--- config.mk ---
export PLATFORM = asap7
export DESIGN_NAME = fmc_loopback_tester_flat
export DESIGN_NICKNAME = d
export VERILOG_FILES = /design/src/rtl/fmc_test_pkg.sv /design/src/rtl/fmc_loopback_tester_if.sv /design/src/rtl/fmc_pattern_step.sv /design/src/rtl/fmc_loopback_tester.sv /design/src/flat_wrapper.sv
export SDC_FILE = /design/constraint.sdc
export NUM_CORES = 1
export LEC_CHECK = 0
export ABC_AREA = 1
export BUFFER_PORTS_ARGS = -buffer_cell BUFx4_ASAP7_75t_R
export CORE_ASPECT_RATIO = 0.7
export CORE_MARGIN = 2
export CORE_UTILIZATION = 60
export CORNER = TC
export CTS_CLUSTER_DIAMETER = 25
export DETAILED_ROUTE_END_ITERATION = 7
export PLACE_DENSITY = 0.91
export SKIP_CTS_REPAIR_TIMING = 1
export SYNTH_ARGS = -nofsm -noshare
export SYNTH_HDL_FRONTEND = slang
export SYNTH_SLANG_ARGS = --single-unit
--- constraint.sdc ---
# times in ps, capacitances in fF
create_clock -name clock -period 1850 [get_ports clock]
set_input_delay 92.5 -clock clock [delete_from_list [all_inputs] [get_ports clock]]
set_output_delay 92.5 -clock clock [all_outputs]
set_load 5 [all_outputs]
--- src/rtl/fmc_test_pkg.sv ---
// FMC loopback tester shared types and constants.
// Optional sticky per-pin mask build: FMC_STICKY_MASK_EN.
package fmc_test_pkg;

  typedef enum logic [1:0] {
    FMC_TOGGLE,
    FMC_WALK1,
    FMC_WALK0,
    FMC_PRBS7
  } fmc_mode_e;

  typedef enum logic [1:0] {
    ST_IDLE,
    ST_RUN,
    ST_DONE
  } fmc_state_e;

  localparam int TOGGLE_STEPS = 16;
  localparam int PRBS7_STEPS  = 127;
  localparam logic [6:0] PRBS7_SEED = 7'h01;

  // x^7 + x^6 + 1, shift left, feedback into bit 0
  function automatic logic [6:0] prbs7_next(
    input logic [6:0] s
  );
    return {s[5:0], s[6] ^ s[5]};
  endfunction

endpackage

--- src/rtl/fmc_loopback_tester_if.sv ---
// Control, status and pad bundle of the FMC loopback tester.
// err_mask exists only when FMC_STICKY_MASK_EN is defined.
interface fmc_loopback_tester_if
  import fmc_test_pkg::*;
#(
  parameter int NUM_PINS = 64,
  parameter int ERR_W    = 16,
  parameter int PIN_W    = $clog2(NUM_PINS)
) ();

  logic                start;
  fmc_mode_e           mode;
  logic [NUM_PINS-1:0] tx_pins;
  logic [NUM_PINS-1:0] rx_pins;
  logic                busy;
  logic                done;
  logic                pass;
  logic [ERR_W-1:0]    err_count;
  logic                first_err_valid;
  logic [PIN_W-1:0]    first_err_pin;
`ifdef FMC_STICKY_MASK_EN
  logic [NUM_PINS-1:0] err_mask;
`endif

  modport master (
    input  start, mode, rx_pins,
`ifdef FMC_STICKY_MASK_EN
    output err_mask,
`endif
    output tx_pins, busy, done, pass,
    output err_count,
    output first_err_valid, first_err_pin
  );

  modport slave (
    output start, mode, rx_pins,
`ifdef FMC_STICKY_MASK_EN
    input  err_mask,
`endif
    input  tx_pins, busy, done, pass,
    input  err_count,
    input  first_err_valid, first_err_pin
  );

endinterface

--- src/rtl/fmc_pattern_step.sv ---
// Combinational test pattern for one step of the FMC pin test.
// Pure function of mode, step index and LFSR state.
module fmc_pattern_step
  import fmc_test_pkg::*;
#(
  parameter int NUM_PINS = 64,
  parameter int STEP_W   = 7
) (
  input  fmc_mode_e           mode,
  input  logic [STEP_W-1:0]   step,
  input  logic [6:0]          lfsr,
  output logic [NUM_PINS-1:0] tx
);

  logic [NUM_PINS-1:0] onehot;
  logic [NUM_PINS-1:0] prbs;

  // walking bit and replicated LFSR vectors
  always_comb begin
    onehot = '0;
    prbs   = '0;
    for (int i = 0; i < NUM_PINS; i++) begin
      onehot[i] = (step == STEP_W'(i));
      prbs[i]   = lfsr[i % 7];
    end
  end

  // select pattern by mode
  always_comb begin
    tx = '0;
    unique case (mode)
      FMC_TOGGLE: tx = {NUM_PINS{step[0]}};
      FMC_WALK1:  tx = onehot;
      FMC_WALK0:  tx = ~onehot;
      FMC_PRBS7:  tx = prbs;
      default:    tx = '0;
    endcase
  end

endmodule

--- src/rtl/fmc_loopback_tester.sv ---
// FMC pin loopback tester: stepped pattern out, synced compare in.
// Optional sticky per-pin mask build: FMC_STICKY_MASK_EN.
module fmc_loopback_tester
  import fmc_test_pkg::*;
#(
  parameter int NUM_PINS = 64,
  parameter int DWELL    = 16,
  parameter int ERR_W    = 16,
  parameter int PIN_W    = $clog2(NUM_PINS)
) (
  input logic clock,
  input logic reset_n,
  fmc_loopback_tester_if.master bus
);

  localparam int MAX_STEPS =
    (NUM_PINS > PRBS7_STEPS) ? NUM_PINS : PRBS7_STEPS;
  localparam int STEP_W = $clog2(MAX_STEPS + 1);
  localparam int DW_W   = $clog2(DWELL);
  localparam int CNT_W  = $clog2(NUM_PINS + 1);
  localparam int SUM_W  =
    ((ERR_W > CNT_W) ? ERR_W : CNT_W) + 1;
  localparam logic [ERR_W-1:0] ERR_MAX = '1;

  fmc_state_e          state_q, state_d;
  fmc_mode_e           mode_q, mode_d;
  logic [STEP_W-1:0]   step_q, step_d;
  logic [DW_W-1:0]     dwell_q, dwell_d;
  logic [6:0]          lfsr_q, lfsr_d;
  logic [NUM_PINS-1:0] tx_q, tx_d;
  logic [ERR_W-1:0]    err_q, err_d;
  logic                fev_q, fev_d;
  logic [PIN_W-1:0]    fep_q, fep_d;
  logic [NUM_PINS-1:0] sync1_q, sync2_q;
`ifdef FMC_STICKY_MASK_EN
  logic [NUM_PINS-1:0] mask_q, mask_d;
`endif

  logic                start_ok;
  logic                sample;
  logic                last;
  logic [STEP_W-1:0]   last_step;
  logic [NUM_PINS-1:0] mis;
  logic [CNT_W-1:0]    pop;
  logic [PIN_W-1:0]    low_pin;
  logic [SUM_W-1:0]    sum;

  fmc_mode_e           pat_mode;
  logic [STEP_W-1:0]   pat_step;
  logic [6:0]          pat_lfsr;
  logic [NUM_PINS-1:0] pat_tx;

  fmc_pattern_step #(
    .NUM_PINS (NUM_PINS),
    .STEP_W   (STEP_W)
  ) u_pat (
    .mode (pat_mode),
    .step (pat_step),
    .lfsr (pat_lfsr),
    .tx   (pat_tx)
  );

  // step timing, compare vector and its reductions
  always_comb begin
    start_ok = bus.start && (state_q != ST_RUN);
    sample   = (state_q == ST_RUN) &&
               (dwell_q == DW_W'(DWELL - 1));
    last_step = '0;
    unique case (mode_q)
      FMC_TOGGLE: last_step = STEP_W'(TOGGLE_STEPS - 1);
      FMC_WALK1:  last_step = STEP_W'(NUM_PINS - 1);
      FMC_WALK0:  last_step = STEP_W'(NUM_PINS - 1);
      FMC_PRBS7:  last_step = STEP_W'(PRBS7_STEPS - 1);
      default:    last_step = '0;
    endcase
    last    = (step_q == last_step);
    mis     = sync2_q ^ tx_q;
    pop     = '0;
    low_pin = '0;
    for (int i = 0; i < NUM_PINS; i++) begin
      pop = pop + CNT_W'(mis[i]);
    end
    for (int i = NUM_PINS - 1; i >= 0; i--) begin
      if (mis[i]) low_pin = PIN_W'(i);
    end
    sum = SUM_W'(err_q) + SUM_W'(pop);
  end

  // pattern generator feeds either step 0 or the next step
  always_comb begin
    pat_mode = mode_q;
    pat_step = step_q + STEP_W'(1);
    pat_lfsr = prbs7_next(lfsr_q);
    if (start_ok) begin
      pat_mode = bus.mode;
      pat_step = '0;
      pat_lfsr = PRBS7_SEED;
    end
  end

  // FSM state register
  always_ff @(posedge clock or negedge reset_n) begin
    if (!reset_n) state_q <= ST_IDLE;
    else          state_q <= state_d;
  end

  // FSM next state
  always_comb begin
    state_d = state_q;
    unique case (state_q)
      ST_IDLE: if (bus.start) state_d = ST_RUN;
      ST_RUN:  if (sample && last) state_d = ST_DONE;
      ST_DONE: if (bus.start) state_d = ST_RUN;
      default: state_d = ST_IDLE;
    endcase
  end

  // datapath next values
  always_comb begin
    mode_d  = mode_q;
    step_d  = step_q;
    dwell_d = dwell_q;
    lfsr_d  = lfsr_q;
    tx_d    = tx_q;
    err_d   = err_q;
    fev_d   = fev_q;
    fep_d   = fep_q;
`ifdef FMC_STICKY_MASK_EN
    mask_d  = mask_q;
`endif
    if (start_ok) begin
      mode_d  = bus.mode;
      step_d  = '0;
      dwell_d = '0;
      lfsr_d  = PRBS7_SEED;
      tx_d    = pat_tx;
      err_d   = '0;
      fev_d   = 1'b0;
      fep_d   = '0;
`ifdef FMC_STICKY_MASK_EN
      mask_d  = '0;
`endif
    end else if (state_q == ST_RUN) begin
      dwell_d = sample ? '0 : dwell_q + DW_W'(1);
      if (sample) begin
        err_d = (sum > SUM_W'(ERR_MAX)) ?
                ERR_MAX : sum[ERR_W-1:0];
        if (|mis && !fev_q) begin
          fev_d = 1'b1;
          fep_d = low_pin;
        end
`ifdef FMC_STICKY_MASK_EN
        mask_d = mask_q | mis;
`endif
        if (last) begin
          tx_d = '0;
        end else begin
          step_d = step_q + STEP_W'(1);
          lfsr_d = prbs7_next(lfsr_q);
          tx_d   = pat_tx;
        end
      end
    end
  end

  // datapath registers and rx synchroniser
  always_ff @(posedge clock or negedge reset_n) begin
    if (!reset_n) begin
      mode_q  <= FMC_TOGGLE;
      step_q  <= '0;
      dwell_q <= '0;
      lfsr_q  <= PRBS7_SEED;
      tx_q    <= '0;
      err_q   <= '0;
      fev_q   <= 1'b0;
      fep_q   <= '0;
      sync1_q <= '0;
      sync2_q <= '0;
`ifdef FMC_STICKY_MASK_EN
      mask_q  <= '0;
`endif
    end else begin
      mode_q  <= mode_d;
      step_q  <= step_d;
      dwell_q <= dwell_d;
      lfsr_q  <= lfsr_d;
      tx_q    <= tx_d;
      err_q   <= err_d;
      fev_q   <= fev_d;
      fep_q   <= fep_d;
      sync1_q <= bus.rx_pins;
      sync2_q <= sync1_q;
`ifdef FMC_STICKY_MASK_EN
      mask_q  <= mask_d;
`endif
    end
  end

  // outputs decoded from state and registers
  always_comb begin
    bus.tx_pins         = tx_q;
    bus.busy            = (state_q == ST_RUN);
    bus.done            = (state_q == ST_DONE);
    bus.pass            = (state_q == ST_DONE) &&
                          (err_q == '0);
    bus.err_count       = err_q;
    bus.first_err_valid = fev_q;
    bus.first_err_pin   = fep_q;
`ifdef FMC_STICKY_MASK_EN
    bus.err_mask        = mask_q;
`endif
  end

endmodule

--- src/flat_wrapper.sv ---
// flat-port wrapper written by rule: the top's interface ports become plain ports
module fmc_loopback_tester_flat import fmc_test_pkg::*;
#(
  parameter int NUM_PINS = 64,
  parameter int DWELL    = 16,
  parameter int ERR_W    = 16,
  parameter int PIN_W    = $clog2(NUM_PINS)
)
  (clock, reset_n, bus_start, bus_mode, bus_rx_pins, bus_tx_pins, bus_busy, bus_done, bus_pass, bus_err_count, bus_first_err_valid, bus_first_err_pin);
  fmc_loopback_tester_if #(.NUM_PINS(NUM_PINS), .ERR_W(ERR_W), .PIN_W(PIN_W)) bus_i ();
  input logic clock;
  input logic reset_n;
  input wire logic [$bits(bus_i.start)-1:0] bus_start;
  input wire logic [$bits(bus_i.mode)-1:0] bus_mode;
  input wire logic [$bits(bus_i.rx_pins)-1:0] bus_rx_pins;
  output wire logic [$bits(bus_i.tx_pins)-1:0] bus_tx_pins;
  output wire logic [$bits(bus_i.busy)-1:0] bus_busy;
  output wire logic [$bits(bus_i.done)-1:0] bus_done;
  output wire logic [$bits(bus_i.pass)-1:0] bus_pass;
  output wire logic [$bits(bus_i.err_count)-1:0] bus_err_count;
  output wire logic [$bits(bus_i.first_err_valid)-1:0] bus_first_err_valid;
  output wire logic [$bits(bus_i.first_err_pin)-1:0] bus_first_err_pin;
  assign bus_i.start = bus_start;
  assign bus_i.mode = bus_mode;
  assign bus_i.rx_pins = bus_rx_pins;
  assign bus_tx_pins = bus_i.tx_pins;
  assign bus_busy = bus_i.busy;
  assign bus_done = bus_i.done;
  assign bus_pass = bus_i.pass;
  assign bus_err_count = bus_i.err_count;
  assign bus_first_err_valid = bus_i.first_err_valid;
  assign bus_first_err_pin = bus_i.first_err_pin;
  fmc_loopback_tester #(.NUM_PINS(NUM_PINS), .DWELL(DWELL), .ERR_W(ERR_W), .PIN_W(PIN_W)) u_core (.clock(clock), .reset_n(reset_n), .bus(bus_i));
endmodule
==> results by group, run 1 <==
Outcome
  • Status: complete, no violations

Die
  • Die Width: 25.51 um
  • Core area: 318.4 sq um
  • Die ar.: 486.0 sq um
  • # rows: 55
  • Io pins: 159
  • Starting Density: 61.03%
  • Die H: 19.06 um

STA
  • Period utilization: 72.69%
  • Skew final: just over 9 ps
  • Setup repair after global routing missed its margin: false
  • Final critical-path required period: 1345 ps
  • Fmax: 743.6 MHz
  • Setup tns final: 0 ps
  • Measured slew at the worst slew-check pin: 275.7 ps
  • Endpoints failing setup: 0
  • Fin. Hold Viols: 0
  • Max-slew violation count: 0
  • Slew HR: 13.83%

Place
  • Cell count after placement: 1809
  • Routability congestion estimate: 0.6298
  • Dpl hpwl: ~3600 um
  • Port bufs: around 160

Layout
  • Nets: ~1800
  • FILL cells: 1388
  • Ratio of cells with drive above 1 in the final layout: 22.94%
  • Post-Layout Cell Count: 1832
  • Diode count: 0
  • Area growth syn-to-layout: 15.77%

Worst setup path
  • Max incr delay on CP: between 70 and 80 ps
  • Delay-heaviest family, CP: adder cells
  • Buf/Inv on CP: 8
  • CP dominant cell by count: FAx1
  • WS Path Type: reg2reg
  • Crit-path slowest cell: FAx1
  • CP Launch Type: flop
  • Worst setup EP type: flop
  • CP Data Arrival Time: 1423 ps
  • Crit path max fanout: 9
  • Req. time, crit path: 1928 ps

Routing
  • Routed wire per std cell: 2.544 um
  • Initial DRC count: 613
  • WL final: 4660 um
  • Via count: 14260
  • Initial DRT Pass Iterations: 4
  • Post-route ant nets: 0
  • DRC: 0
  • Vias per cell: 7.781

GRT
  • Grt total ovfl: 0
  • First-pass GRT wire length: 6970 um
  • Largest net degree at the start of global routing: about 110
  • Number of global-route vias before repair: 12730
  • Total GRT Usage: roughly 11%

Clock tree
  • Clock sinks: 237
  • Root Driver: BUFx8
  • Worst-path clk slew: 20 ps
  • Clk buf depth: 3
  • Skew-Pair Late Insertion Delay: 88 ps
  • Cts bufs inserted: 14
  • H-Tree Depth: 1
  • CTS tree: done

Synthesis
  • Avg Inst Size Synth: 0.1423 sq um
  • Mapped Cells: about 1400
  • Synthesized area: about 190 sq um
  • Yosys reg bits: 237
  • Sequential share of the synthesized area: between 40% and 50%
  • Top_reg_cell synth: DFFASRHQNx1
  • Synth warn: 1
  • Number of distinct library cells after synthesis: 36
  • Async SR Flop Fraction: 100.0%

Flow run
  • Maxcap violations: 0

Worst hold path
  • Hold Path Class: in2reg
worst paths after layout:
kind / from / slack (ps) / end / cells past startpoint
min: bus_rx_pins[18] / 11 / u_core.sync1_q[18] / 1
max reg2reg: u_core.bus.tx_pins[0] / 505 / u_core.bus.err_count[14] / 39
min reg2reg: u_core.sync1_q[12] / 42 / u_core.sync2_q[12] / 1
min in group asynchronous: reset_n / 19 / u_core.bus.err_count[5] / 1
max: u_core.bus.tx_pins[0] / 505 / u_core.bus.err_count[14] / 39
max in group asynchronous: reset_n / 1572 / u_core.lfsr_q[0] / 2
kinds of logic (layout without fill, tap and decap cells):
logic type | count (synthesis) | in the layout | share of synthesized area, %
DFF | 237 | 237 | 46.24
buffers and inverters | 383 | 504 | 9.831
and+or+nand+nor | 257 | 257 | 11.94
other | 1 | 237 | 0.02251
AOI/OAI and AO/OA | 332 | 332 | 18.05
adders and majority gates | 59 | 59 | 5.974
xor gates and xnor gates | 96 | 96 | 7.940
flip-flops by register name (all words and copies together), names as in the netlist:
name and cells:
u_core.sync2_q 64, u_core.bus.first_err_pin 6, u_core.bus.first_err_valid 1, u_core.bus.err_count 16
u_core.state_q 2, u_core.lfsr_q 7, u_core.dwell_q 4, u_core.sync1_q 64
u_core.step_q 7, u_core.mode_q 2, u_core.bus.tx_pins 64
synth_stat cells, types with 12 or more instances:
cell type    number  area share, %
AND2x2           71            3.2
AND3x1           26            1.2
AND5x1           12           0.72
AO21x1          130            5.9
AO32x1          125            7.5
AOI21x1          17            1.0
BUFx2            50            1.9
BUFx3            14           0.63
DFFASRHQNx1     237             46
FAx1             53            5.6
INVx1           309            7.0
NAND2x1          31            1.4
NOR2x1           38            1.7
OA21x2           16           0.84
OAI21x1          26            1.6
OR3x1            62            2.8
XNOR2x2          59            4.9
XOR2x2           35            2.9
final cells by class:
class | count | area (sq um) | share of cell area [%]
clock inverters | 6 | 1.123 | 0.4992
multi-input cells | 744 | 85.29 | 37.92
well taps | 110 | 3.208 | 1.426
repair buffers | 163 | 16.61 | 7.384
tie cells | 237 | 10.37 | 4.609
flip-flops and latches | 237 | 89.84 | 39.95
inverters | 318 | 14.10 | 6.269
clock buffers | 17 | 4.374 | 1.945
layout by cell type (no fill, tap or decap), types with 16 or more instances in the layout:
master       count
AO32x1         125
XOR2x2          35
BUFx4          157
XNOR2x2         59
NOR2x1          38
AOI21x1         17
OAI21x1         26
INVx1          308
OR3x1           62
FAx1            53
TIEHIx1        237
AND2x2          71
AND3x1          26
AO21x1         130
OA21x2          16
NAND2x1         31
DFFASRHQNx1    237
routing by layer:
metal | routed length, um | global-route usage (%) | share of wire, %
M2 | 1296 | 24.67 | 28
M3 | 2251 | 22.22 | 48
M4 | 901 | 5.439 | 19
M5 | 200 | 2.503 | 4.3
M6 | 10 | 0 | 0.21
M7 | 0 | 0.02315 | 0
metrics by stage:
stage / util, % / setup slack [ps] / hold WS [ps] / area (sq um)
6_report: 70.65 / 505.2 / 10.62 / 224.9
4_1_cts: 70.65 / 519.2 / 11.25 / 224.9
3_5_place_dp: 68.92 / 527.8 / 46.89 / 219.4
3_3_place_gp: 68.92 / 552.8 / 46.79 / 219.4
5_1_grt: 70.65 / 458.5 / 7.647 / 224.9
2_1_floorplan: - / 605.8 / 46.63 / 204.6
Power of run 1 is left out: the tool's default activity adds up to more than one toggle a clock period on the data nets, which glitch-free logic cannot reach.
==> run 2, diff against run 1 <==
--- a/config.mk
+++ b/config.mk
@@ -9,11 +9,11 @@
 export BUFFER_PORTS_ARGS = -buffer_cell BUFx4_ASAP7_75t_R
 export CORE_ASPECT_RATIO = 0.7
 export CORE_MARGIN = 2
-export CORE_UTILIZATION = 60
+export CORE_UTILIZATION = 54
 export CORNER = TC
 export CTS_CLUSTER_DIAMETER = 25
 export DETAILED_ROUTE_END_ITERATION = 7
-export PLACE_DENSITY = 0.91
+export PLACE_DENSITY = 0.87
 export SKIP_CTS_REPAIR_TIMING = 1
 export SYNTH_ARGS = -nofsm -noshare
 export SYNTH_HDL_FRONTEND = slang
==> constraint.sdc (replaced) <==
# times in ps, capacitances in fF
create_clock -name clock -period 1180 [get_ports clock]
set_input_delay 59 -clock clock [delete_from_list [all_inputs] [get_ports clock]]
set_output_delay 59 -clock clock [all_outputs]
set_load 5 [all_outputs]
==> run 2 against run 1 <==
Effect of this change:
- the flow now finishes with violations (negative setup slack)
- sequential cell count stayed put
- core utilization is 3.6 points lower
- cell area is 5.4% higher
- global-route usage is 0.77 points lower
- register-to-register slack worse by 580 ps
- wire length is 4.4% higher
- clock skew is 0.52 ps higher
- die area is 9.0% higher
- worst hold slack worse by 1.5 ps
- cell count is 8.7% higher
- worst setup slack worse by 580 ps
- critical endpoint unchanged
==> results by group, run 2 (synthesis results as in run 1) <==
Outcome
  • Status: complete, but fails checks
  • Failing checks: negative setup slack

STA
  • Skew final: 9.847 ps (+0.5203 ps)
  • Setup repair after global routing missed its margin: true
  • Final critical-path required period: 1257 ps (-87.73 ps)
  • Setup slack after layout: -77.09 ps (-582.3 ps)
  • Slew HR: 11.34% (-2.5 points)
  • Period utilization: 106.5% (+34 points)
  • Measured slew at the worst slew-check pin: 283.7 ps (+7.996 ps)
  • Endpoints failing setup: 16 (+16)
  • Hold slack: 9.128 ps (-1.492 ps)
  • Fin. Hold Viols: 0 (unchanged)
  • Max-slew violation count: 0 (unchanged)
  • Fmax: 795.5 MHz (+7.0%)

Die
  • Starting Density: 54.96% (-6.1 points)
  • # rows: 58 (+5.5%)
  • Die ar.: 529.9 sq um (+9.0%)
  • Die H: 19.87 um (+4.3%)
  • Io pins: 159 (unchanged)
  • Die Width: 26.67 um (+4.6%)
  • Core area: 353.5 sq um (+11%)

Worst setup path
  • End of the critical path: u_core.bus.err_count[14]
  • Worst r2r path cells: 39 (unchanged)
  • Crit path launch: u_core.bus.tx_pins[1]
  • R2r setup slk: -77 ps (-582 ps)
  • Max incr delay on CP: 66 ps (-6 ps)
  • WS Path Type: reg2reg
  • CP dominant cell by count: FAx1
  • Buf/Inv on CP: 8 (unchanged)
  • CP Launch Type: flop
  • Worst setup EP type: flop
  • Reg-to-Reg End: u_core.bus.err_count[14]
  • Crit path max fanout: 3 (-6)
  • Crit-path slowest cell: FAx1
  • Worst R2R Start: u_core.bus.tx_pins[1]
  • CP Data Arrival Time: 1334 ps (-89 ps)
  • CP Depth: 39 (unchanged)
  • Req. time, crit path: 1256 ps (-671 ps)
  • Delay-heaviest family, CP: adder cells

Routing
  • WL final: 4865 um (+4.4%)
  • Vias per cell: 7.490 (-3.7%)
  • DRC: 0 (unchanged)
  • Initial DRC count: 562 (-8.3%)
  • Routed wire per std cell: 2.442 um (-4.0%)
  • Post-route ant nets: 0 (unchanged)
  • Wl on M2: 1348 um (+4.0%)
  • M3 routed WL: 2418 um (+7.4%)
  • Routed length on M4: 921 um (+2.2%)
  • Via count: 14920 (+4.7%)
  • Initial DRT Pass Iterations: 5 (+1)

Layout
  • Ratio of cells with drive above 1 in the final layout: 29.48% (+6.5 points)
  • Post-Layout Cell Count: 1992 (+8.7%)
  • Diode count: 0 (unchanged)
  • Leading cell type in the layout, fill and taps excluded: INVx1
  • Final cell area excluding filler cells: 237.2 sq um (+5.4%)
  • Nets: 1991 (+8.4%)
  • Most frequent cells in the layout: 305 x INVx1, 237 x DFFASRHQNx1, 237 x TIEHIx1
  • Area growth syn-to-layout: 22.07%

Flow run
  • Maxcap violations: 0 (unchanged)

Place
  • Port bufs: 158 (unchanged)
  • Cell count after placement: 1831 (+1.2%)
  • Dpl hpwl: 3572 um (+0.28%)
  • Area post-placement: 221.3 sq um (+0.87%)
  • Routability congestion estimate: 0.6134 (-2.6%)
  • Pre-CTS WS: -68.15 ps (-595.9 ps)

Clock tree
  • Clk buf depth: 3 (unchanged)
  • Worst-path clk slew: 17 ps (-3 ps)
  • Skew-Pair Late Insertion Delay: 86 ps (-2 ps)
  • H-Tree Depth: 1 (unchanged)
  • CTS tree: done
  • Cts bufs inserted: 14 (unchanged)
  • Clock sinks: 237 (unchanged)
  • Root Driver: BUFx8

GRT
  • Total GRT Usage: 10.37% (-0.77 points)
  • Grt total ovfl: 0 (unchanged)
  • First-pass GRT wire length: 7020 um (+0.72%)
  • Number of global-route vias before repair: 12650 (-0.63%)
  • Largest net degree at the start of global routing: 101 (-9.8%)

Worst hold path
  • Hold Path Class: in2async
-- run 2: cell types whose count changed in the layout (fill, tap and decap cells not counted), sizes merged --
cell / delta
CKINVDC: -1
INV: -3
BUF: +158
-- run 2: per-stage QoR --
stage	utilization (%)	TNS [ps]
floorplan	-	-336.9
global placement	62.61	-518.0
detailed placement	62.61	-940.2
CTS	64.20	-1009
global route	67.09	-1839
finish	67.09	-1134
-- run 2: tightest hold or removal path, delay by kind of cell --
family	cells	cell delay [ps]
buffers and inverters	3	59
-- run 2: worst min path at each step --
stage / start / end / slack [ps] / depth (start not counted)
2_1_floorplan: reset_n / u_core.lfsr_q[0] / 32 / 0
3_3_place_gp: u_core.sync1_q[23] / u_core.sync2_q[23] / 47 / 1
3_5_place_dp: u_core.sync1_q[39] / u_core.sync2_q[39] / 47 / 1
4_1_cts: bus_rx_pins[19] / u_core.sync1_q[19] / -21 / 1
5_1_grt: bus_start / u_core.state_q[0] / 5 / 2
6_report: reset_n / u_core.bus.err_count[5] / 9 / 3
-- run 2: layout make-up --
cell class,instances,area (sq um)
Timing Repair Buffer,317,28.29
Tap cell,116,3.383
Tie cell,237,10.37
Inverter,318,14.16
Clock inverter,2,0.4520
Fill cell,1531,116.3
Multi-Input combinational cell,744,85.53
Clock buffer,21,5.147
Sequential cell,237,89.84
-- run 2: metal layers --
metal	track usage (%)	up-vias	share of wire, %
M5	1.920	4	3.6
M3	20.74	1632	50
M1	-	5131	-
M7	0	-	0
M4	5.289	179	19
M6	0	0	0.041
M2	23.04	7974	28
Power of run 2 is left out for the same reason.
==> run 3, diff against run 2 <==
--- a/config.mk
+++ b/config.mk
@@ -5,7 +5,6 @@
 export SDC_FILE = /design/constraint.sdc
 export NUM_CORES = 1
 export LEC_CHECK = 0
-export ABC_AREA = 1
 export BUFFER_PORTS_ARGS = -buffer_cell BUFx4_ASAP7_75t_R
 export CORE_ASPECT_RATIO = 0.7
 export CORE_MARGIN = 2
==> run 3 against run 2 <==
Effect of this change:
- the flow finishes with violations (negative hold slack, max-slew violations, negative setup slack)
- area after synthesis is 2.0% higher
- global-route usage down 0.23 points
- worst hold slack lost 13 ps
- maximum frequency is 2.7% higher
- core utilization increased by 0.52 points
- critical path depth shrank 8
- sequential share of layout area down 0.74 points
- wire length barely moved
==> results by group, run 3 <==
Outcome
  • Status: complete, but fails checks
  • Failing checks: negative hold slack, max-slew violations, negative setup slack

Worst setup path
  • CP Data Arrival Time: 1288 ps (-46 ps)
  • Reg-to-Reg End: u_core.bus.err_count[7]
  • Worst R2R Start: u_core.bus.tx_pins[42]
  • Req. time, crit path: 1244 ps (-13 ps)
  • End of the critical path: u_core.bus.err_count[7]
  • Worst r2r path cells: 31 (-21%)
  • CP Launch Type: flop
  • Crit-path slowest cell: FAx1
  • CP Depth: 31 (-21%)
  • Buf/Inv on CP: 7 (-1)
  • WS Path Type: reg2reg
  • Crit path launch: u_core.bus.tx_pins[42]
  • Crit path max fanout: 6 (+3)
  • Delay-heaviest family, CP: adder cells
  • CP dominant cell by count: FAx1
  • R2r setup slk: -44 ps (+33 ps)
  • Max incr delay on CP: 76 ps (+10 ps)
  • Worst setup EP type: flop

Routing
  • Via count: 14890 (-0.20%)
  • Initial DRC count: 555 (-1.2%)
  • Vias per cell: 7.253 (-3.2%)
  • DRC: 0 (unchanged)
  • Routed length on M4: 850 um (-7.7%)
  • M3 routed WL: 2402 um (-0.66%)
  • Post-route ant nets: 0 (unchanged)
  • WL final: 4867 um (about the same)
  • Routed wire per std cell: 2.371 um (-2.9%)
  • Wl on M2: 1439 um (+6.8%)
  • Initial DRT Pass Iterations: 6 (+1)

Synthesis
  • Synth warn: 1 (unchanged)
  • Sequential share of the synthesized area: 45.33% (-0.91 points)
  • Largest area contributor in the netlist: DFFASRHQNx1
  • Number of distinct library cells after synthesis: 36 (unchanged)
  • Avg Inst Size Synth: 0.1397 sq um (-1.9%)
  • Mapped Cells: 1419 (+4.0%)
  • Adder-cell area share of the yosys netlist: 6.055% (+0.081 points)
  • Synthesized area: 198.2 sq um (+2.0%)
  • Top-area cell type share of the netlist area: 45.33% (-0.91 points)
  • Top-count cell post-synth: INVx1
  • Async SR Flop Fraction: 100.0% (unchanged)
  • Compound-gate portion of the synthesized area: 17.66% (-0.39 points)
  • Largest family of logic cells by synthesized area: compound AO/OA/AOI/OAI gates
  • Post-synthesis simple-gate area fraction: 13.36% (+1.4 points)
  • Top_reg_cell synth: DFFASRHQNx1
  • Area contributors post-synth: DFFASRHQNx1 45%, AO21x1 8.2%, INVx1 6.8%, XNOR2x2 6.8%, FAx1 5.5%
  • Yosys reg bits: 237 (unchanged)
  • Synth cell count leaders: 308 x INVx1, 237 x DFFASRHQNx1, 186 x AO21x1
  • Xor-xnor portion of the synthesized cell area: 8.276% (+0.34 points)

STA
  • Fmax: 816.9 MHz (+2.7%)
  • Setup repair after global routing missed its margin: true
  • Endpoints failing setup: 15 (-1)
  • Fin. Hold Viols: 1 (+1)
  • Hold slack: -4.361 ps (-13.49 ps)
  • Final critical-path required period: 1224 ps (-33.00 ps)
  • Setup slack after layout: -44.08 ps (+33.00 ps)
  • Max-slew violation count: 15 (+15)
  • Period utilization: 103.7% (-2.8 points)
  • Slew HR: -1.544% (-13 points)
  • Measured slew at the worst slew-check pin: 324.9 ps (+41.22 ps)
  • Skew final: 9.371 ps (-0.4762 ps)

Layout
  • Fin util: 67.62% (+0.52 points)
  • Diode count: 0 (unchanged)
  • Most frequent cells in the layout: 308 x INVx1, 237 x DFFASRHQNx1, 237 x TIEHIx1
  • FILL cells: 1604 (+4.8%)
  • Leading cell type in the layout, fill and taps excluded: INVx1
  • Area growth syn-to-layout: 22.04% (about the same)
  • Nets: 2051 (+3.0%)
  • Ratio of cells with drive above 1 in the final layout: 29.53% (+0.053 points)

Place
  • Dpl hpwl: 3610 um (+1.1%)
  • Routability congestion estimate: 0.6149 (+0.24%)
  • Port bufs: 158 (unchanged)

GRT
  • Largest net degree at the start of global routing: 119 (+18%)
  • Total GRT Usage: 10.15% (-0.23 points)
  • Grt total ovfl: 0 (unchanged)
  • First-pass GRT wire length: 7051 um (+0.44%)
  • Number of global-route vias before repair: 12670 (+0.12%)

Clock tree
  • Worst-path clk slew: 17 ps (about the same)
  • Clock sinks: 237 (unchanged)
  • Skew-Pair Late Insertion Delay: 86 ps (about the same)
  • Clk buf depth: 3 (unchanged)
  • CTS tree: done
  • Cts bufs inserted: 14 (unchanged)
  • Root Driver: BUFx8
  • H-Tree Depth: 1 (unchanged)

Die
  • Core area: 357.7 sq um (+1.2%)
  • # rows: 58 (unchanged)
  • Io pins: 159 (unchanged)
  • Die H: 20.03 um (+0.80%)
  • Die ar.: 538.7 sq um (+1.7%)
  • Starting Density: 55.40% (+0.44 points)
  • Die Width: 26.90 um (+0.85%)

Flow run
  • Maxcap violations: 0 (unchanged)

Worst hold path
  • Hold Path Class: in2async
run 3: changes by cell type in the layout (fill, tap and decap cells not counted), moves of 26 or more:
| cell | delta |
|---|---|
| AO32x1 | -94 |
| AO21x1 | +55 |
| AND2x2 | -27 |
| OAI21x1 | +26 |
| AND3x1 | +81 |
| NAND2x1 | +40 |
| NOR2x1 | -26 |
| OR3x1 | -41 |
run 3: metrics by stage:
| step | hold slack [ps] | setup slack [ps] | cells | setup TNS [ps] | cell area (sq um) |
|---|---|---|---|---|---|
| 6_report | -4.361 | -44.08 | 2053 | -403.1 | 241.9 |
| 5_1_grt | -1.149 | -96.81 | 2053 | -1236 | 241.9 |
| 4_1_cts | -20.35 | -38.36 | 1911 | -304.1 | 231.3 |
| 3_5_place_dp | 46.95 | -33.88 | 1887 | -218.8 | 225.4 |
| 3_3_place_gp | 46.72 | -7.045 | 1887 | -22.50 | 225.4 |
| 2_1_floorplan | 32.33 | -16.29 | 1655 | -68.02 | 208.5 |
run 3: worst min path at each step:
| stage | from | depth (start not counted) | slack (ps) | end |
|---|---|---|---|---|
| 6_report | reset_n | 2 | -4 | u_core.sync1_q[12] |
| 5_1_grt | reset_n | 2 | -1 | u_core.sync1_q[12] |
| 2_1_floorplan | reset_n | 0 | 32 | u_core.lfsr_q[0] |
| 3_5_place_dp | u_core.sync1_q[63] | 1 | 47 | u_core.sync2_q[63] |
| 3_3_place_gp | u_core.sync1_q[53] | 1 | 47 | u_core.sync2_q[53] |
| 4_1_cts | bus_rx_pins[16] | 1 | -20 | u_core.sync1_q[16] |
run 3: cell type report:
class | instances | area (sq um) | area share, %
multi-input combinational | 805 | 89.94 | 37.19
sequential | 237 | 89.84 | 37.15
timing repair buffer | 325 | 28.88 | 11.94
inverter | 309 | 13.54 | 5.600
tie | 237 | 10.37 | 4.286
clock buffer | 23 | 5.555 | 2.297
tap | 116 | 3.383 | 1.399
clock inverter | 1 | 0.3499 | 0.1447
run 3: metal layers:
| metal | GRT usage, % | vias to the layer above | share of wire [%] |
|---|---|---|---|
| M5 | 2.311 | 2 | 3.6 |
| M7 | 0 | - | 0 |
| M4 | 4.102 | 176 | 17 |
| M1 | - | 5218 | - |
| M3 | 19.90 | 1443 | 49 |
| M6 | 0 | 0 | 0 |
| M2 | 23.55 | 8051 | 30 |
run 3: cells by family (layout without fill, tap and decap cells):
| family | count (synthesis) | count (layout) |
|---|---|---|
| buf+inv | 376 | 658 |
| simple gates | 296 | 296 |
| fa+ha+maj | 62 | 62 |
| other cells | 1 | 237 |
| compound gates | 345 | 345 |
| flops | 237 | 237 |
| xor+xnor | 102 | 102 |
Power of run 3 is left out for the same reason.
